<file path="src/rtl/framebuffer_arbiter_pkg.sv">
// Shared types and defaults for the framebuffer arbiter: geometry defaults,
// FSM state encoding, the read-return tag, and the address-width check.
package framebuffer_arbiter_pkg;

  localparam int H_PIXELS_DEF = 320;
  localparam int V_PIXELS_DEF = 240;
  localparam int ADDR_W_DEF   = 17;
  localparam int DATA_W_DEF   = 8;
  localparam int RD_LAT_DEF   = 1;
  localparam int LB_IDX_W     = 9;

  // FSM states kept as plain constants so older code can compare raw bits.
  typedef logic [0:0] fsm_state_t;
  localparam fsm_state_t ST_IDLE  = 1'b0;
  localparam fsm_state_t ST_FETCH = 1'b1;

  // Travels alongside every RAM read so the returning data can be routed.
  typedef struct packed {
    logic                valid;
    logic                is_host;
    logic [LB_IDX_W-1:0] lb_idx;
  } rd_tag_t;

  // True when a full frame of pixels fits in the RAM address space.
  function automatic bit addr_w_fits(input int h, input int v, input int aw);
    return (longint'(h) * longint'(v)) <= (longint'(1) << aw);
  endfunction

  localparam bit ADDR_W_DEF_OK = addr_w_fits(H_PIXELS_DEF, V_PIXELS_DEF, ADDR_W_DEF);

endpackage

</file>
<file path="src/rtl/framebuffer_arbiter_if.sv">
// Bundle of the line-fetch, host, RAM and line-buffer signals of the arbiter.
// slave is the arbiter's view; master is the surrounding system's view.
interface framebuffer_arbiter_if #(
  parameter int ADDR_W = 17,
  parameter int DATA_W = 8
);
  logic              line_req;
  logic [7:0]        line_idx;
  logic              line_done;
  logic              fetch_overrun;

  logic              host_valid;
  logic              host_ready;
  logic              host_we;
  logic [ADDR_W-1:0] host_addr;
  logic [DATA_W-1:0] host_wdata;
  logic              host_rvalid;
  logic [DATA_W-1:0] host_rdata;

  logic              mem_ce;
  logic              mem_we;
  logic [ADDR_W-1:0] mem_addr;
  logic [DATA_W-1:0] mem_wdata;
  logic [DATA_W-1:0] mem_rdata;

  logic              lb_we;
  logic [8:0]        lb_addr;
  logic [DATA_W-1:0] lb_wdata;

  modport slave (
    input  line_req, line_idx, host_valid, host_we, host_addr, host_wdata, mem_rdata,
    output line_done, fetch_overrun, host_ready, host_rvalid, host_rdata,
           mem_ce, mem_we, mem_addr, mem_wdata, lb_we, lb_addr, lb_wdata
  );

  modport master (
    output line_req, line_idx, host_valid, host_we, host_addr, host_wdata, mem_rdata,
    input  line_done, fetch_overrun, host_ready, host_rvalid, host_rdata,
           mem_ce, mem_we, mem_addr, mem_wdata, lb_we, lb_addr, lb_wdata
  );
endinterface

</file>
<file path="src/rtl/framebuffer_arbiter_rd_tag_pipe.sv">
// Delay line for read tags, RD_LAT stages deep, so each tag emerges in the
// same cycle as the RAM data it describes.
module framebuffer_arbiter_rd_tag_pipe
  import framebuffer_arbiter_pkg::*;
#(
  parameter int RD_LAT = 1
) (
  input  logic    CLOCK,
  input  logic    RESET_N,
  input  rd_tag_t tag_in,
  output rd_tag_t tag_out
);

  rd_tag_t pipe_r [RD_LAT];

  // Shift tags one stage per cycle; reset drops every in-flight read.
  always_ff @(posedge CLOCK or negedge RESET_N) begin
    if (!RESET_N) begin
      for (int i = 0; i < RD_LAT; i++) begin
        pipe_r[i] <= '0;
      end
    end else begin
      pipe_r[0] <= tag_in;
      for (int i = 1; i < RD_LAT; i++) begin
        pipe_r[i] <= pipe_r[i-1];
      end
    end
  end

  assign tag_out = pipe_r[RD_LAT-1];

endmodule

</file>
<file path="src/rtl/framebuffer_arbiter.sv">
// Single-port framebuffer RAM arbiter. A line request streams one display
// line into the scan-out line buffer with absolute priority; host accesses
// take the slots left over. All RAM and line-buffer outputs are registered.
module framebuffer_arbiter
  import framebuffer_arbiter_pkg::*;
#(
  parameter int H_PIXELS = H_PIXELS_DEF,
  parameter int V_PIXELS = V_PIXELS_DEF,
  parameter int ADDR_W   = ADDR_W_DEF,
  parameter int DATA_W   = DATA_W_DEF,
  parameter int RD_LAT   = RD_LAT_DEF
) (
  input  logic                 CLOCK,
  input  logic                 RESET_N,
  framebuffer_arbiter_if.slave bus
);

  localparam logic [LB_IDX_W-1:0] X_LAST  = LB_IDX_W'(H_PIXELS - 1);
  localparam logic [8:0]          V_LIM   = 9'(V_PIXELS);
  localparam logic [ADDR_W-1:0]   H_PIX_A = ADDR_W'(H_PIXELS);

  // control state
  fsm_state_t          state_r,   state_nx_s;
  logic                pending_r, pending_nx_s;
  logic [ADDR_W-1:0]   base_r,    base_nx_s;
  logic [LB_IDX_W-1:0] x_r,       x_nx_s;
  logic                overrun_r, overrun_nx_s;
  logic                host_ready_r, host_ready_nx_s;
  logic                fetch_issue_s;
  logic                host_issue_s;
  rd_tag_t             issue_tag_s;

  // issue register
  logic                mem_ce_r;
  logic                mem_we_r;
  logic [ADDR_W-1:0]   mem_addr_r;
  logic [DATA_W-1:0]   mem_wdata_r;
  rd_tag_t             issue_tag_r;

  // return register
  rd_tag_t             ret_tag_s;
  logic                lb_wr_s;
  logic                host_ret_s;
  logic                lb_we_r;
  logic [8:0]          lb_addr_r;
  logic [DATA_W-1:0]   lb_wdata_r;
  logic                line_done_r;
  logic                host_rvalid_r;
  logic [DATA_W-1:0]   host_rdata_r;

  // Decide this cycle's RAM slot owner and the next FSM/pending/counter values.
  always_comb begin
    state_nx_s    = state_r;
    pending_nx_s  = pending_r;
    base_nx_s     = base_r;
    x_nx_s        = x_r;
    overrun_nx_s  = overrun_r;
    fetch_issue_s = 1'b0;
    host_issue_s  = 1'b0;

    if (pending_r) begin
      // Pixel 0 issues from the pending cycle; x_r is already 0 here.
      fetch_issue_s = 1'b1;
      pending_nx_s  = 1'b0;
      state_nx_s    = ST_FETCH;
      x_nx_s        = 9'd1;
    end else if (state_r == ST_FETCH) begin
      fetch_issue_s = 1'b1;
      if (x_r == X_LAST) begin
        state_nx_s = ST_IDLE;
        x_nx_s     = 9'd0;
      end else begin
        x_nx_s = x_r + 9'd1;
      end
    end else begin
      host_issue_s = bus.host_valid && host_ready_r;
    end

    if (bus.line_req) begin
      if (pending_r || (state_r == ST_FETCH)) begin
        overrun_nx_s = 1'b1;
      end else if ({1'b0, bus.line_idx} < V_LIM) begin
        pending_nx_s = 1'b1;
        base_nx_s    = ADDR_W'(bus.line_idx) * H_PIX_A;
      end else begin
        pending_nx_s = pending_r;
      end
    end else begin
      overrun_nx_s = overrun_r;
    end

    // Registered copy of "idle and nothing pending" so READY never looks at VALID.
    host_ready_nx_s = (state_nx_s == ST_IDLE) && !pending_nx_s;

    issue_tag_s.valid   = fetch_issue_s || (host_issue_s && !bus.host_we);
    issue_tag_s.is_host = host_issue_s;
    issue_tag_s.lb_idx  = fetch_issue_s ? x_r : 9'd0;
  end

  // FSM, pending flag, line base, pixel counter, overrun flag and READY.
  always_ff @(posedge CLOCK or negedge RESET_N) begin
    if (!RESET_N) begin
      state_r      <= ST_IDLE;
      pending_r    <= 1'b0;
      base_r       <= '0;
      x_r          <= 9'd0;
      overrun_r    <= 1'b0;
      host_ready_r <= 1'b0;
    end else begin
      state_r      <= state_nx_s;
      pending_r    <= pending_nx_s;
      base_r       <= base_nx_s;
      x_r          <= x_nx_s;
      overrun_r    <= overrun_nx_s;
      host_ready_r <= host_ready_nx_s;
    end
  end

  // Present the chosen access to the RAM one cycle after the decision.
  always_ff @(posedge CLOCK or negedge RESET_N) begin
    if (!RESET_N) begin
      mem_ce_r    <= 1'b0;
      mem_we_r    <= 1'b0;
      mem_addr_r  <= '0;
      mem_wdata_r <= '0;
      issue_tag_r <= '0;
    end else begin
      mem_ce_r <= fetch_issue_s || host_issue_s;
      mem_we_r <= host_issue_s && bus.host_we;
      if (fetch_issue_s) begin
        mem_addr_r <= base_r + ADDR_W'(x_r);
      end else if (host_issue_s) begin
        mem_addr_r <= bus.host_addr;
      end else begin
        mem_addr_r <= '0;
      end
      mem_wdata_r <= (host_issue_s && bus.host_we) ? bus.host_wdata : '0;
      issue_tag_r <= issue_tag_s;
    end
  end

  framebuffer_arbiter_rd_tag_pipe #(
    .RD_LAT (RD_LAT)
  ) u_rd_tag_pipe (
    .CLOCK   (CLOCK),
    .RESET_N (RESET_N),
    .tag_in  (issue_tag_r),
    .tag_out (ret_tag_s)
  );

  assign lb_wr_s    = ret_tag_s.valid && !ret_tag_s.is_host;
  assign host_ret_s = ret_tag_s.valid && ret_tag_s.is_host;

  // Capture returning RAM data once and steer it to the line buffer or host.
  always_ff @(posedge CLOCK or negedge RESET_N) begin
    if (!RESET_N) begin
      lb_we_r       <= 1'b0;
      lb_addr_r     <= 9'd0;
      lb_wdata_r    <= '0;
      line_done_r   <= 1'b0;
      host_rvalid_r <= 1'b0;
      host_rdata_r  <= '0;
    end else begin
      lb_we_r       <= lb_wr_s;
      lb_addr_r     <= lb_wr_s ? ret_tag_s.lb_idx : 9'd0;
      lb_wdata_r    <= lb_wr_s ? bus.mem_rdata : '0;
      line_done_r   <= lb_wr_s && (ret_tag_s.lb_idx == X_LAST);
      host_rvalid_r <= host_ret_s;
      host_rdata_r  <= host_ret_s ? bus.mem_rdata : host_rdata_r;
    end
  end

  assign bus.mem_ce        = mem_ce_r;
  assign bus.mem_we        = mem_we_r;
  assign bus.mem_addr      = mem_addr_r;
  assign bus.mem_wdata     = mem_wdata_r;
  assign bus.host_ready    = host_ready_r;
  assign bus.fetch_overrun = overrun_r;
  assign bus.lb_we         = lb_we_r;
  assign bus.lb_addr       = lb_addr_r;
  assign bus.lb_wdata      = lb_wdata_r;
  assign bus.line_done     = line_done_r;
  assign bus.host_rvalid   = host_rvalid_r;
  assign bus.host_rdata    = host_rdata_r;

endmodule
</file>
<file path="src/flat_wrapper.sv">
// flat-port wrapper written by rule: the top's interface ports become plain ports
module framebuffer_arbiter_flat import framebuffer_arbiter_pkg::*;
#(
  parameter int H_PIXELS = H_PIXELS_DEF,
  parameter int V_PIXELS = V_PIXELS_DEF,
  parameter int ADDR_W   = ADDR_W_DEF,
  parameter int DATA_W   = DATA_W_DEF,
  parameter int RD_LAT   = RD_LAT_DEF
)
  (CLOCK, RESET_N, bus_line_req, bus_line_idx, bus_host_valid, bus_host_we, bus_host_addr, bus_host_wdata, bus_mem_rdata, bus_line_done, bus_fetch_overrun, bus_host_ready, bus_host_rvalid, bus_host_rdata, bus_mem_ce, bus_mem_we, bus_mem_addr, bus_mem_wdata, bus_lb_we, bus_lb_addr, bus_lb_wdata);
  framebuffer_arbiter_if #(.ADDR_W(ADDR_W), .DATA_W(DATA_W)) bus_i ();
  input  logic CLOCK;
  input  logic RESET_N;
  input wire logic [$bits(bus_i.line_req)-1:0] bus_line_req;
  input wire logic [$bits(bus_i.line_idx)-1:0] bus_line_idx;
  input wire logic [$bits(bus_i.host_valid)-1:0] bus_host_valid;
  input wire logic [$bits(bus_i.host_we)-1:0] bus_host_we;
  input wire logic [$bits(bus_i.host_addr)-1:0] bus_host_addr;
  input wire logic [$bits(bus_i.host_wdata)-1:0] bus_host_wdata;
  input wire logic [$bits(bus_i.mem_rdata)-1:0] bus_mem_rdata;
  output wire logic [$bits(bus_i.line_done)-1:0] bus_line_done;
  output wire logic [$bits(bus_i.fetch_overrun)-1:0] bus_fetch_overrun;
  output wire logic [$bits(bus_i.host_ready)-1:0] bus_host_ready;
  output wire logic [$bits(bus_i.host_rvalid)-1:0] bus_host_rvalid;
  output wire logic [$bits(bus_i.host_rdata)-1:0] bus_host_rdata;
  output wire logic [$bits(bus_i.mem_ce)-1:0] bus_mem_ce;
  output wire logic [$bits(bus_i.mem_we)-1:0] bus_mem_we;
  output wire logic [$bits(bus_i.mem_addr)-1:0] bus_mem_addr;
  output wire logic [$bits(bus_i.mem_wdata)-1:0] bus_mem_wdata;
  output wire logic [$bits(bus_i.lb_we)-1:0] bus_lb_we;
  output wire logic [$bits(bus_i.lb_addr)-1:0] bus_lb_addr;
  output wire logic [$bits(bus_i.lb_wdata)-1:0] bus_lb_wdata;
  assign bus_i.line_req = bus_line_req;
  assign bus_i.line_idx = bus_line_idx;
  assign bus_i.host_valid = bus_host_valid;
  assign bus_i.host_we = bus_host_we;
  assign bus_i.host_addr = bus_host_addr;
  assign bus_i.host_wdata = bus_host_wdata;
  assign bus_i.mem_rdata = bus_mem_rdata;
  assign bus_line_done = bus_i.line_done;
  assign bus_fetch_overrun = bus_i.fetch_overrun;
  assign bus_host_ready = bus_i.host_ready;
  assign bus_host_rvalid = bus_i.host_rvalid;
  assign bus_host_rdata = bus_i.host_rdata;
  assign bus_mem_ce = bus_i.mem_ce;
  assign bus_mem_we = bus_i.mem_we;
  assign bus_mem_addr = bus_i.mem_addr;
  assign bus_mem_wdata = bus_i.mem_wdata;
  assign bus_lb_we = bus_i.lb_we;
  assign bus_lb_addr = bus_i.lb_addr;
  assign bus_lb_wdata = bus_i.lb_wdata;
  framebuffer_arbiter #(.H_PIXELS(H_PIXELS), .V_PIXELS(V_PIXELS), .ADDR_W(ADDR_W), .DATA_W(DATA_W), .RD_LAT(RD_LAT)) u_core (.CLOCK(CLOCK), .RESET_N(RESET_N), .bus(bus_i));
endmodule
</file>
<file path="config.mk">
export PLATFORM = ihp-sg13g2
export DESIGN_NAME = framebuffer_arbiter_flat
export DESIGN_NICKNAME = d
export VERILOG_FILES = /design/src/rtl/framebuffer_arbiter_pkg.sv /design/src/rtl/framebuffer_arbiter_if.sv /design/src/rtl/framebuffer_arbiter_rd_tag_pipe.sv /design/src/rtl/framebuffer_arbiter.sv /design/src/flat_wrapper.sv
export SDC_FILE = /design/constraint.sdc
export NUM_CORES = 1
export LEC_CHECK = 0
export BUFFER_PORTS_ARGS = -buffer_cell sg13g2_buf_4
export CAP_MARGIN = 15
export CORE_MARGIN = 20
export CORE_UTILIZATION = 35
export DETAILED_ROUTE_END_ITERATION = 10
export PLACE_DENSITY_LB_ADDON = 0.1
export SETUP_SLACK_MARGIN = 0.1
export SYNTH_ARGS = -nofsm -noshare
export SYNTH_HDL_FRONTEND = slang
export SYNTH_HIERARCHICAL = 1
export SYNTH_SLANG_ARGS = --single-unit
</file>
<file path="constraint.sdc">
create_clock -name CLOCK -period 2.38 [get_ports CLOCK]
set_clock_uncertainty 0.05 [all_clocks]
set_input_delay 0 -clock CLOCK [delete_from_list [all_inputs] [get_ports CLOCK]]
set_output_delay 0 -clock CLOCK [all_outputs]
set_load 0.01 [all_outputs]
</file>
==> results.md, run 1 <==
Detailed routing:
- Using the TritonRoute via totals, the vias-per-cell ratio works out to 5.43.
- After detailed routing, the average wire length per cell comes to 24.7 um.
- The violation count after the first detailed-routing iteration is 78.
- The via count is 3051.
- The pre-antenna-repair detailed-routing pass consisted of 4 iterations.
- The routed wire length is 13900 um.
- For this run, design rule violations remaining after detail routing come to 0.
- The count of nets left with antenna violations after detail routing is 0.

GRT:
- The initial antenna violation count was 0.
- The first global-routing pass estimated 21300 um of wire.
- The total overflow left after global routing is 0.
- The all-layer global routing usage is 0.0542.
- The number of global-route vias before repair is 3287.
- Entering global routing, the biggest net connects 17 pins.

STA:
- Headroom to the max-slew limit came out at 0.805.
- Based on the critical path, the design can be clocked at up to 0.654 GHz.
- The smallest clock period supported by the final layout is computed as 1.53 ns.
- At the pin with the least slew margin, the transition time is 0.489 ns.
- The hold violation total from the final report is 0.
- Setup violations remaining at the end of the flow were counted as 0.
- The worst slack on hold paths is 0.0284 ns.
- Setup repair after global routing left no endpoint under its margin.
- The number of max-fanout violations in the final report is 1.
- The total negative slack is 0 ns.
- The period utilization is 0.643.
- The final count of pins violating max slew is 0.

Yosys:
- The number of library cell types mapped by synthesis is 31.
- Synthesis produced 368 cells.
- The area fraction in and, or, nand and nor cells after synthesis is 0.147.
- Of the total synthesized cell area, the portion taken by XOR and XNOR cells is 0.0479.
- Of the synthesized area, sequential elements account for 0.653.
- The share of the synthesized area in compound gates (AO/OA/AOI/OAI) is 0.0787.
- After synthesis the netlist holds a flip-flop and latch count of 101.
- The cell area after synthesis is 0.00758 mm2.
- After synthesis, the largest family of logic cells by area is simple AND/OR/NAND/NOR gates.
- The post-synthesis net count is 414.
- Yosys printed 5 warnings.
- The fraction of synthesized area in multiplexers is 0.0263.
- The mean area per synthesized cell is 20.6 um2.

Finish:
- 0 antenna diodes ended up in the layout.
- After the last flow step, the layout net total stands at 599.
- Once layout is complete, the utilization of the core stands at 0.506.
- The number of fillers in the final layout is 1156.
- The multi-input logic area is 0.00228 mm2.
- The post-layout instance count excluding filler cells is 562.
- The share of final-layout standard cells stronger than drive strength 1 is 0.221.
- The area growth from synthesis to layout is 40.9%.
- The sequential cells in the finished layout cover a total of 0.00495 mm2.

Setup path:
- The family with the most delay on the worst path is simple AND/OR/NAND/NOR gates.
- At the worst endpoint, the arrival time is 1.65 ns.
- The slowest cell on the critical path is dlygate4sd3_1.
- STA classifies the critical path endpoint as a flip-flop.
- The cell that appears most often on the critical path is and2_1.
- The signal on the critical path passes through buf_1, or2_1, nor2_2, and2_1, and2_1, dlygate4sd3_1.
- In this design, the stage delay of the slowest critical-path cell is 0.36 ns.
- The critical path start-end classification is flip-flop to flip-flop.
- The buffer and inverter count on the worst path is 2.
- STA classifies the critical path startpoint as a flip-flop.
- Along the worst path, the maximum fanout reaches 8.
- The required arrival time at the worst endpoint is 2.50 ns.

Run status:
- The final reports fail on fanout limit.
- The flow ran to the end, but the final reports show violations.

Power and ir drop:
- The maximum vdd ir drop is 6280 uV.
- For this design the total switching power over the nets is 0.983 mW.
- The cell-internal power is 4.40 mW.
- The relative contribution of sequential cells to total power is 0.568.
- The combinational share of power is 0.151.
- The clock network fraction of design power is 0.281.
- The switching share of total power is 0.183.
- The leakage power summed over all cells is 743 nW.
- The power per unit of standard cell area is 504 mW/mm2.

Clock tree:
- The cell sitting at the root of the clock tree is a buf_8.
- The clock passes through at most 2 buffers.
- After clock tree synthesis, the clock-pin slew on the worst setup and hold paths is 0.03 ns.
- The number of buffers created by CTS is 17.
- CTS saw 101 sinks.
- CTS built an H-tree with a depth of 4.
- The clock latency on the worst-skew pair is 0.29 ns.
- The number of buffers inserted by post-CTS setup repair is 0.
- TritonCTS built the clock tree.

Placement:
- The placer congestion estimate is 0.485.
- The sum of net half-perimeters after detailed placement is 10700 um.
- The cell count after placement is 486.
- The number of port buffers is 102.

Run:
- Across the run, the number of max-cap violations was 0.

Floorplanning:
- The horizontal die dimension is 187 um.
- The initialized floorplan defines 38 standard-cell rows.
- The effective utilization at floorplan is 0.359.
- The vertical extent of the die is 187 um.
- The region available for standard cell placement spans 0.0211 mm2.
- In this run the count of I/O pins placed on the die edge is 103.
- The floorplan step defined a die boundary enclosing 0.0350 mm2.
- The tapcell count is 0.

Min path:
- The min-delay analysis places its worst path in the category input port to flip-flop.
worst register-to-register path, stage delays in order (launching register included):
cell           delay (ns)
dfrbpq_1             0.20
buf_1                0.15
or2_1                0.23
nor2_2               0.16
and2_1               0.16
and2_1               0.10
dlygate4sd3_1        0.36
cell families after synthesis:
logic type / Yosys count
flip-flops: 101
AND/OR/NAND/NOR: 128
buffers and inverters: 43
AO/OA/AOI/OAI: 60
XOR/XNOR: 25
multiplexers: 11
power groups by stage:
stage | Sequential, mW | Clock [mW] | Combinational [mW]
2_1_floorplan | 3.09 | 0 | 0.312
3_3_place_gp | 3.08 | 0 | 0.785
3_5_place_dp | 3.09 | 0 | 0.777
4_1_cts | 3.07 | 1.55 | 0.833
5_1_grt | 3.10 | 1.61 | 0.895
6_report | 3.06 | 1.51 | 0.814
placed cells by master (no fill, tap or decap), drive strengths merged, types with 7 or more instances in the layout:
master	netlist	final
buf	17	152
dfrbpq	101	101
dlygate4sd3	0	48
inv	26	37
and2	34	34
nand2	31	31
o21ai	25	25
nor2	25	25
xnor2	22	22
a21oi	21	21
mux2	11	11
nand4	8	8
a21o	7	7
nand3	7	7
sequential cells by signal (all words and copies together), names as in the netlist:
signal,flops
u_core/bus.mem_addr,17
u_core/bus.host_rdata,8
u_core/bus.lb_we,1
u_core/base_r,11
u_core/x_r,9
u_core/bus.mem_we,1
u_core/issue_tag_r,11
u_core/bus.fetch_overrun,1
u_core/bus.host_ready,1
u_core/bus.mem_ce,1
u_core/bus.lb_wdata,8
u_core/bus.line_done,1
u_core/pending_r,1
u_core/bus.host_rvalid,1
u_core/bus.lb_addr,9
u_core/state_r,1
u_core/u_rd_tag_pipe/tag_out,11
u_core/bus.mem_wdata,8
final cells by class:
type,count,area share
Sequential cell,101,0.463
Timing Repair Buffer,183,0.234
Multi-Input combinational cell,224,0.213
Clock buffer,17,0.0702
Inverter,26,0.0134
Clock inverter,11,0.00561
layer usage:
layer	vias to the layer above	wire length, um	track usage
Metal5	-	0	0
Metal2	1338	7630	0.135
Metal1	1684	-	-
Metal3	29	6130	0.0865
Metal4	0	114	0
Yosys cell counts:
| master | instances | area (um2) |
|---|---|---|
| dfrbpq_1 | 101 | 4950 |
| and2_1 | 34 | 308 |
| nand2_1 | 31 | 225 |
| inv_1 | 25 | 136 |
| o21ai_1 | 25 | 227 |
| nor2_1 | 23 | 167 |
| xnor2_1 | 22 | 319 |
| a21oi_1 | 21 | 191 |
| mux2_1 | 11 | 200 |
| nand4_1 | 8 | 87.1 |
| a21o_1 | 7 | 88.9 |
| nand3_1 | 7 | 63.5 |
| buf_2 | 6 | 54.4 |
| nor3_1 | 6 | 54.4 |
| or2_1 | 6 | 54.4 |
| a221oi_1 | 4 | 58.1 |
| buf_1 | 4 | 29.0 |
| buf_4 | 4 | 58.1 |
| a22oi_1 | 3 | 32.5 |
| buf_8 | 3 | 70.8 |
| nor4_1 | 3 | 32.7 |
| xor2_1 | 3 | 43.5 |
| nor2_2 | 2 | 21.8 |
| nor2b_1 | 2 | 18.1 |
| and3_1 | 1 | 12.7 |
| and4_1 | 1 | 14.5 |
| inv_2 | 1 | 7.26 |
| nand2b_1 | 1 | 9.07 |
| nor2b_2 | 1 | 12.7 |
| nor4_2 | 1 | 21.8 |
| or4_1 | 1 | 14.5 |
what timing repair did:
| item | 4_1_cts | 5_1_grt |
|---|---|---|
| setup endpoints to repair | 0 | 0 |
| hold buffers | 48 | 0 |
| endpoints found under the hold margin | 58 | 0 |
| gates resized for setup | 0 | 0 |
path summary, 6_finish.rpt:
| path | slack (ns) | from | to | cells past startpoint |
|---|---|---|---|---|
| setup / recovery | 0.85 | u_core/pending_r$_DFF_PN0_ | u_core/bus.mem_wdata[1]$_DFF_PN0_ | 6 |
| hold / removal | 0.03 | bus_line_idx[1] | u_core/base_r[7]$_DFFE_PN0P_ | 3 |
| setup reg to reg | 0.85 | u_core/pending_r$_DFF_PN0_ | u_core/bus.mem_wdata[1]$_DFF_PN0_ | 6 |
| hold reg to reg | 0.14 | u_core/issue_tag_r[4]$_DFF_PN0_ | u_core/u_rd_tag_pipe/tag_out[4]$_DFF_PN0_ | 0 |
| max in group asynchronous | 1.40 | RESET_N | u_core/bus.lb_wdata[0]$_DFF_PN0_ | 5 |
| min in group asynchronous | 0.24 | RESET_N | u_core/issue_tag_r[1]$_DFF_PN0_ | 2 |
per-stage QoR:
step           setup WS (ns)  power, mW  area (um2)
3_5_place_dp            1.04       3.86        9090
3_3_place_gp            1.07       3.87        9090
6_report               0.850       5.39       10700
5_1_grt                0.742       5.60       10700
4_1_cts                0.836       5.45       10700
2_1_floorplan           1.36       3.40        7580
(Power assumes the default switching activity.)
==> run 2, diff against run 1 <==
- ABC_AREA: default -> 1
- clock period: 2.38 -> 1.6 ns (I/O delays scaled with it)
==> run 2 against run 1 <==
Compared with the run above:
- the flow still finishes with violations (fanout limit)
- die area shrank 3.1%
- critical path type unchanged
- synthesized cell count rose by 3.5%
- non-clock buffer count increased by 4
- count of clock-buffer cells in the layout stayed put
- clock power up 50%
==> results.md, run 2 <==
GRT:
- The largest net degree at the start of global routing is 17 (unchanged).
- The initial antenna violation count is 0 (unchanged).
- The overall overflow remaining after global route was 0 (unchanged).
- The first-pass GRT wire length came to 20900 um (was 21300 um).
- The all-layer global routing usage was 0.0550 (was 0.0542).
- The number of global-route vias before repair is 3190 (was 3287).

STA:
- The worst slack on hold paths is 0.0502 ns (was 0.0284 ns).
- The slew at the pin closest to its max-slew limit came to 0.251 ns (was 0.489 ns).
- The number of max-fanout violations in the final report is 1 (unchanged).
- RSZ-0062 raised after global routing: true (was false).
- The total negative slack is 0 ns (unchanged).
- The hold violation total from the final report was 0 (unchanged).
- The minimum clock period is 1.39 ns (was 1.53 ns).
- The number of setup violations in the final report came to 0 (unchanged).
- The final count of pins violating max slew is 0 (unchanged).
- The fmax is 0.721 GHz (was 0.654 GHz).
- The period utilization is 0.866 (was 0.643).
- The max-slew headroom at the worst pin is 0.900 (was 0.805).

Finish:
- The flip-flop count of the largest register after layout came to 17 (unchanged).
- The post-layout instance count excluding filler cells came to 589 (was 562).
- The number of antenna cells inserted came to 0 (unchanged).
- The share of final-layout standard cells stronger than drive strength 1 is 0.226 (was 0.221).
- The number of fillers in the final layout is 1114 (was 1156).
- The layout-stage area growth over the synthesis result is 44.7% (was 40.9%).
- The post-route cell area is 0.0105 mm2 (was 0.0107 mm2).
- Commonest cells after routing, fill and taps aside: buf_4 (102), dfrbpq_1 (97), inv_1 (62) (was buf_4 (102), dfrbpq_1 (101), dlygate4sd3_1 (48)).
- The utilization after layout is 0.523 (was 0.506).
- The final-stage net count came to 626 (was 599).
- The most frequent standard cell in the layout excluding fill and tap cells is buf_4 (unchanged).

Setup path:
- The critical path endpoint category is a flip-flop (unchanged).
- The required arrival time at the worst endpoint is 1.73 ns (was 2.50 ns).
- The most frequent cell on the critical path is nand2_2 (was and2_1).
- The reg-to-reg startpoint is u_core/x_r[8]$_DFFE_PN0P_ (was u_core/pending_r$_DFF_PN0_).
- The sort of element at the start of the critical path is a flip-flop (unchanged).
- The critical path start-end classification is flip-flop to flip-flop (unchanged).
- List of cells traversed by the critical path: xor2_1, nand2_2, nand2_2, nand2_2, nor2_2, nand2_2, nor3_2, buf_1, nand4_1, nand3_1, nand2_1 (was buf_1, or2_1, nor2_2, and2_1, and2_1, dlygate4sd3_1).
- The worst endpoint data arrival time is 1.51 ns (was 1.65 ns).
- The delay contributed by the slowest stage of the critical path is 0.22 ns (was 0.36 ns).
- The family with the most delay on the worst path is simple AND/OR/NAND/NOR gates (unchanged).
- The critical path launch point is u_core/x_r[8]$_DFFE_PN0P_ (was u_core/pending_r$_DFF_PN0_).
- The buffer and inverter count on the worst path is 1 (was 2).
- The worst-path maximum fanout is 4 (was 8).
- The slowest cell on the critical path is dfrbpq_1 (was dlygate4sd3_1).

Detailed routing:
- The remaining routing DRC violations is 0 (unchanged).
- The violation count after the first detailed-routing iteration is 101 (was 78).
- The via count is 3024 (was 3051).
- The average wire length per cell after detail routing came to 23.3 um (was 24.7 um).
- The routed wire length is 13700 um (was 13900 um).
- The ratio of routed vias to standard cells was 5.13 (was 5.43).
- The length of the first detailed-routing pass in iterations is 4 (unchanged).
- The count of nets left with antenna violations after detail routing is 0 (unchanged).

Run status:
- Run status: finished with violations (unchanged).
- Failing checks: fanout limit (unchanged).

Clock tree:
- The CTS tree was done (unchanged).
- The level count of the clock H-tree is 4 (unchanged).
- The clock sink total is 101 (unchanged).
- The buffer levels on the longest clock path came to 2 (unchanged).
- The number of buffers created by CTS is 17 (unchanged).
- The clock root buffer is buf_8 (unchanged).
- The clock latency on the worst-skew pair is 0.29 ns (about the same).
- The clock edge transition at the registers on the reported setup and hold paths came to 0.03 ns (about the same).

Yosys:
- The number of library cell types mapped by synthesis came to 25 (was 31).
- The number of standard cells after synthesis came to 381 (was 368).
- The most instantiated flip-flop cell in the synthesis netlist is dfrbpq_1 (unchanged).
- The warning count from the yosys run is 5 (unchanged).
- The mean area per synthesized cell is 19.1 um2 (was 20.6 um2).
- Synth cell count leaders: dfrbpq_1 (101), nand2_1 (56), inv_1 (51) (was dfrbpq_1 (101), and2_1 (34), nand2_1 (31)).
- The cell area after synthesis was 0.00728 mm2 (was 0.00758 mm2).
- The part of the Yosys area used for sequential elements is 0.679 (was 0.653).
- The dominant cell by count in the synthesized netlist is dfrbpq_1 (unchanged).
- The total of flip-flops plus latches after synthesis is 101 (unchanged).
- Leading post-synthesis cells by cell area: dfrbpq_1 (68%), nand2_1 (5.6%), nor2_1 (4.6%) (was dfrbpq_1 (65%), xnor2_1 (4.2%), and2_1 (4.1%)).
- The area share of the leading cell type in the synthesized netlist is 0.679 (was 0.653).
- The post-synthesis net count is 427 (was 414).
- The dominant cell type by area after synthesis is dfrbpq_1 (unchanged).

Floorplanning:
- The vertical extent of the die is 184 um (was 187 um).
- The floorplan die area is 0.0339 mm2 (was 0.0350 mm2).
- The standard-cell row count is 37 (was 38).
- The placeable core area is 0.0201 mm2 (was 0.0211 mm2).
- The horizontal die dimension is 184 um (was 187 um).
- The total I/O pin count came to 103 (unchanged).
- The tapcell count came to 0 (unchanged).
- The effective utilization at floorplan is 0.362 (was 0.359).

Min path:
- The type of the tightest min-delay check is input port to flip-flop (unchanged).
- The source of the worst hold timing path is bus_line_idx[6] (was bus_line_idx[1]).

Power and ir drop:
- The power per unit of standard cell area came to 779 mW/mm2 (was 504 mW/mm2).
- The leakage power summed over all cells is 688 nW (was 743 nW).
- The maximum vdd ir drop is 9430 uV (was 6280 uV).

Placement:
- The sum of net half-perimeters after detailed placement is 10500 um (was 10700 um).
- The placer congestion estimate is 0.501 (was 0.485).
- The instance area after placement is 0.00893 mm2 (was 0.00909 mm2).
- The number of port buffers is 102 (unchanged).
- The cell count after placement is 507 (was 486).

Run:
- The count of maximum capacitance violations is 0 (unchanged).
run 2: layout make-up:
| cell class | count | area [um2] | share of cell area |
|---|---|---|---|
| Sequential cell | 101 | 4960 | 0.470 |
| Timing Repair Buffer | 187 | 2490 | 0.236 |
| Multi-Input combinational cell | 222 | 2010 | 0.191 |
| Clock buffer | 17 | 749 | 0.0711 |
| Inverter | 51 | 278 | 0.0263 |
| Clock inverter | 11 | 59.9 | 0.00568 |
run 2: kinds of logic (layout without fill, tap and decap cells):
group,Yosys count,after routing,synth area share
XOR/XNOR,14,14,0.0279
AND/OR/NAND/NOR,154,154,0.172
multiplexers,1,1,0.00249
buffers and inverters,58,266,0.0461
flip-flops,101,101,0.679
AO/OA/AOI/OAI,53,53,0.0717
run 2: report_power, final:
part           total, mW  switching, mW  internal (mW)
registers           4.60          0.193           4.40
clock network       2.26          0.746           1.52
logic               1.36          0.610          0.746
total               8.21           1.55           6.66
run 2: worst reg2reg max path: stages, from the launching register on:
cell	delay, ns
dfrbpq_1	0.22
xor2_1	0.18
nand2_2	0.09
nand2_2	0.05
nand2_2	0.06
nor2_2	0.08
nand2_2	0.08
nor3_2	0.14
buf_1	0.11
nand4_1	0.09
nand3_1	0.07
nand2_1	0.05
run 2: final timing paths:
path,endpoint,slack (ns),cells past startpoint
min reg2reg,u_core/u_rd_tag_pipe/tag_out[2]$_DFF_PN0_,0.14,0
min in group asynchronous,u_core/bus.lb_wdata[4]$_DFF_PN0_,0.24,2
min,u_core/base_r[16]$_DFFE_PN0P_,0.05,5
max,u_core/bus.mem_addr[16]$_DFF_PN0_,0.21,11
max reg2reg,u_core/bus.mem_addr[16]$_DFF_PN0_,0.21,11
max in group asynchronous,u_core/issue_tag_r[8]$_DFF_PN0_,0.74,4
run 2: timing repair:
item	4_1_cts	5_1_grt
hold endpoints to repair	53	0
setup endpoints to repair	0	4
resized for setup	0	5
setup buffers	0	11
hold buffers	43	0
run 2: per-layer routing:
| metal | GRT usage | vias up | routed length (um) | share of wire |
|---|---|---|---|---|
| Metal5 | 0 | - | 0 | 0 |
| Metal4 | 0 | 0 | 95 | 0.0069 |
| Metal3 | 0.0850 | 26 | 5740 | 0.42 |
| Metal2 | 0.142 | 1304 | 7910 | 0.58 |
| Metal1 | - | 1694 | - | - |
run 2: through the flow:
step / setup slack (ns) / power (mW)
6_report: 0.214 / 8.21
5_1_grt: 0.0778 / 8.57
4_1_cts: 0.150 / 8.28
3_5_place_dp: 0.158 / 5.92
3_3_place_gp: 0.253 / 5.91
2_1_floorplan: 0.336 / 5.14
==> run 3, diff against run 2 <==
- GPL_TIMING_DRIVEN: default -> 0
==> run 3 against run 2 <==
Compared with the run above:
- clock power about the same
- the flow still finishes with violations (fanout limit)
- non-clock buffer count fell by 5
- die area is the same
- sequential share of layout area grew 0.12 points
- largest cell class unchanged
==> results.md, run 3 (same netlist as run 2, synthesis figures left out) <==
Run status:
- Run status: finished with violations (unchanged).
- Failing checks: fanout limit (unchanged).

Clock tree:
- The level count of the clock H-tree is 4 (unchanged).
- The clock edge transition at the registers on the reported setup and hold paths is 0.03 ns (about the same).
- The buffer levels on the longest clock path came to 2 (unchanged).
- The CTS tree is done (unchanged).
- The clock root buffer is buf_8 (unchanged).
- The clock latency on the worst-skew pair is 0.29 ns (about the same).
- The number of buffers created by CTS is 17 (unchanged).
- The clock sink total is 101 (unchanged).

Power and ir drop:
- The maximum vdd ir drop came to 5570 uV (was 9430 uV).
- The power per unit of standard cell area is 779 mW/mm2 (about the same).
- The leakage power summed over all cells was 687 nW (was 688 nW).

Detailed routing:
- The ratio of routed vias to standard cells is 5.10 (was 5.13).
- The remaining routing DRC violations is 0 (unchanged).
- The routed wire length came to 13800 um (was 13700 um).
- The length of the first detailed-routing pass in iterations is 4 (unchanged).
- The average wire length per cell after detail routing is 23.7 um (was 23.3 um).
- The count of nets left with antenna violations after detail routing is 0 (unchanged).
- The via count is 2976 (was 3024).
- The violation count after the first detailed-routing iteration came to 111 (was 101).

Floorplanning:
- The vertical extent of the die is 184 um (unchanged).
- The tapcell count is 0 (unchanged).
- The total I/O pin count is 103 (unchanged).
- The standard-cell row count is 37 (unchanged).
- The placeable core area is 0.0201 mm2 (unchanged).
- The floorplan die area is 0.0339 mm2 (unchanged).
- The horizontal die dimension is 184 um (unchanged).
- The effective utilization at floorplan is 0.362 (unchanged).

Finish:
- The post-layout instance count excluding filler cells was 584 (was 589).
- The share of final-layout standard cells stronger than drive strength 1 was 0.229 (was 0.226).
- The number of antenna cells inserted was 0 (unchanged).
- The layout-stage area growth over the synthesis result is 44.3% (was 44.7%).
- The final-stage net count is 621 (was 626).
- The most frequent standard cell in the layout excluding fill and tap cells is buf_4 (unchanged).
- The flip-flop count of the largest register after layout is 17 (unchanged).
- Commonest cells after routing, fill and taps aside: buf_4 (103), dfrbpq_1 (99), inv_1 (61) (was buf_4 (102), dfrbpq_1 (97), inv_1 (62)).
- The number of fillers in the final layout is 1123 (was 1114).

Setup path:
- The delay contributed by the slowest stage of the critical path is 0.20 ns (was 0.22 ns).
- The critical path start-end classification is flip-flop to flip-flop (unchanged).
- The slowest cell on the critical path is dfrbpq_1 (unchanged).
- The worst endpoint data arrival time is 1.49 ns (was 1.51 ns).
- The critical path endpoint category is a flip-flop (unchanged).
- The family with the most delay on the worst path is simple AND/OR/NAND/NOR gates (unchanged).
- The sort of element at the start of the critical path is a flip-flop (unchanged).
- The buffer and inverter count on the worst path is 0 (was 1).
- The most frequent cell on the critical path is nand2_2 (unchanged).
- The worst-path maximum fanout is 5 (was 4).
- List of cells traversed by the critical path: nor2_1, o21ai_1, nand2_2, nand2_2, nand2_2, nor2_2, nand2_2, nor3_2, nand3_1, nand2b_2, nand3_1, nand2_1 (was xor2_1, nand2_2, nand2_2, nand2_2, nor2_2, nand2_2, nor3_2, buf_1, nand4_1, nand3_1, nand2_1).
- The required arrival time at the worst endpoint came to 1.72 ns (was 1.73 ns).

Placement:
- The sum of net half-perimeters after detailed placement is 10700 um (was 10500 um).
- The number of port buffers is 102 (unchanged).
- The placer congestion estimate was 0.502 (was 0.501).
- The cell count after placement is 508 (was 507).
- The worst-case setup slack after placement was -0.0485 ns (was 0.158 ns).

GRT:
- The overall overflow remaining after global route is 0 (unchanged).
- The first-pass GRT wire length is 21000 um (was 20900 um).
- The all-layer global routing usage is 0.0557 (was 0.0550).
- The largest net degree at the start of global routing was 17 (unchanged).
- The initial antenna violation count is 0 (unchanged).
- The number of global-route vias before repair is 3156 (was 3190).

STA:
- The period utilization is 0.853 (was 0.866).
- RSZ-0062 raised after global routing: true (unchanged).
- The final count of pins violating max slew is 0 (unchanged).
- The minimum clock period is 1.37 ns (was 1.39 ns).
- The number of setup violations in the final report came to 0 (unchanged).
- The hold violation total from the final report is 0 (unchanged).
- The slew at the pin closest to its max-slew limit is 0.256 ns (was 0.251 ns).
- The fmax is 0.732 GHz (was 0.721 GHz).
- The least setup slack across all paths after layout is 0.235 ns (was 0.214 ns).
- The max-slew headroom at the worst pin is 0.898 (was 0.900).
- The number of max-fanout violations in the final report is 1 (unchanged).

Min path:
- The type of the tightest min-delay check was input port to flip-flop (unchanged).

Run:
- The count of maximum capacitance violations is 0 (unchanged).
run 3: cell types whose count changed in the layout (fill, tap and decap cells not counted), sizes merged:
cell / delta
buf: -4
dlygate4sd3: -1
run 3: where the power goes:
| part | total [mW] | internal, mW | switching (mW) |
|---|---|---|---|
| combinational | 1.36 | 0.738 | 0.620 |
| sequential | 4.59 | 4.40 | 0.186 |
| clock | 2.24 | 1.52 | 0.726 |
| total | 8.19 | 6.65 | 1.53 |
run 3: area by class of cell:
class | count | area (um2) | area share
sequential | 101 | 4950 | 0.471
timing repair buffer | 175 | 2390 | 0.228
multi-input combinational | 222 | 2020 | 0.192
clock buffer | 17 | 749 | 0.0713
inverter | 51 | 279 | 0.0266
clock inverter | 11 | 59.9 | 0.00570
buffer | 7 | 58.1 | 0.00553
run 3: tightest hold or removal path, cell delays in order:
cell     delay [ns]
buf_4          0.07
nand2_1        0.05
xnor2_1        0.10
xnor2_1        0.09
a21oi_1        0.05
run 3: final timing paths:
path / slack [ns] / to / cells past startpoint / startpoint
hold / removal: 0.05 / u_core/base_r[12]$_DFFE_PN0P_ / 5 / bus_line_idx[5]
setup reg to reg: 0.23 / u_core/bus.mem_addr[16]$_DFF_PN0_ / 12 / u_core/x_r[7]$_DFFE_PN0P_
hold reg to reg: 0.14 / u_core/u_rd_tag_pipe/tag_out[6]$_DFF_PN0_ / 0 / u_core/issue_tag_r[6]$_DFF_PN0_
setup / recovery: 0.23 / u_core/bus.mem_addr[16]$_DFF_PN0_ / 12 / u_core/x_r[7]$_DFFE_PN0P_
min in group asynchronous: 0.18 / u_core/bus.mem_addr[15]$_DFF_PN0_ / 3 / RESET_N
max in group asynchronous: 0.75 / u_core/issue_tag_r[6]$_DFF_PN0_ / 5 / RESET_N
run 3: layer usage:
layer | part of all wire | track usage | vias to the layer above | wire length [um]
Metal1 | - | - | 1687 | -
Metal2 | 0.60 | 0.147 | 1275 | 8230
Metal3 | 0.40 | 0.0834 | 14 | 5530
Metal4 | 0.0049 | 0 | 0 | 68
Metal5 | 0 | 0 | - | 0
run 3: per-stage QoR:
stage | util | TNS [ns] | hold slack (ns) | power [mW] | instance area [um2]
finish | 0.522 | 0 | 0.0522 | 8.19 | 10500
global route | 0.522 | 0 | 0.0859 | 8.50 | 10500
CTS | 0.519 | 0 | 0.0406 | 8.25 | 10400
detailed placement | 0.444 | -0.332 | 0.104 | 5.91 | 8940
global placement | 0.435 | 0 | 0.104 | 5.88 | 8760
floorplan | - | 0 | 0.0316 | 5.14 | 7280
run 3: what timing repair did:
item | CTS | global route
pin swaps | 0 | 4
endpoints found under the hold margin | 50 | 0
gates resized for setup | 2 | 4
hold buffers | 42 | 0
endpoints found under the setup margin | 18 | 29
setup buffers | 0 | 6
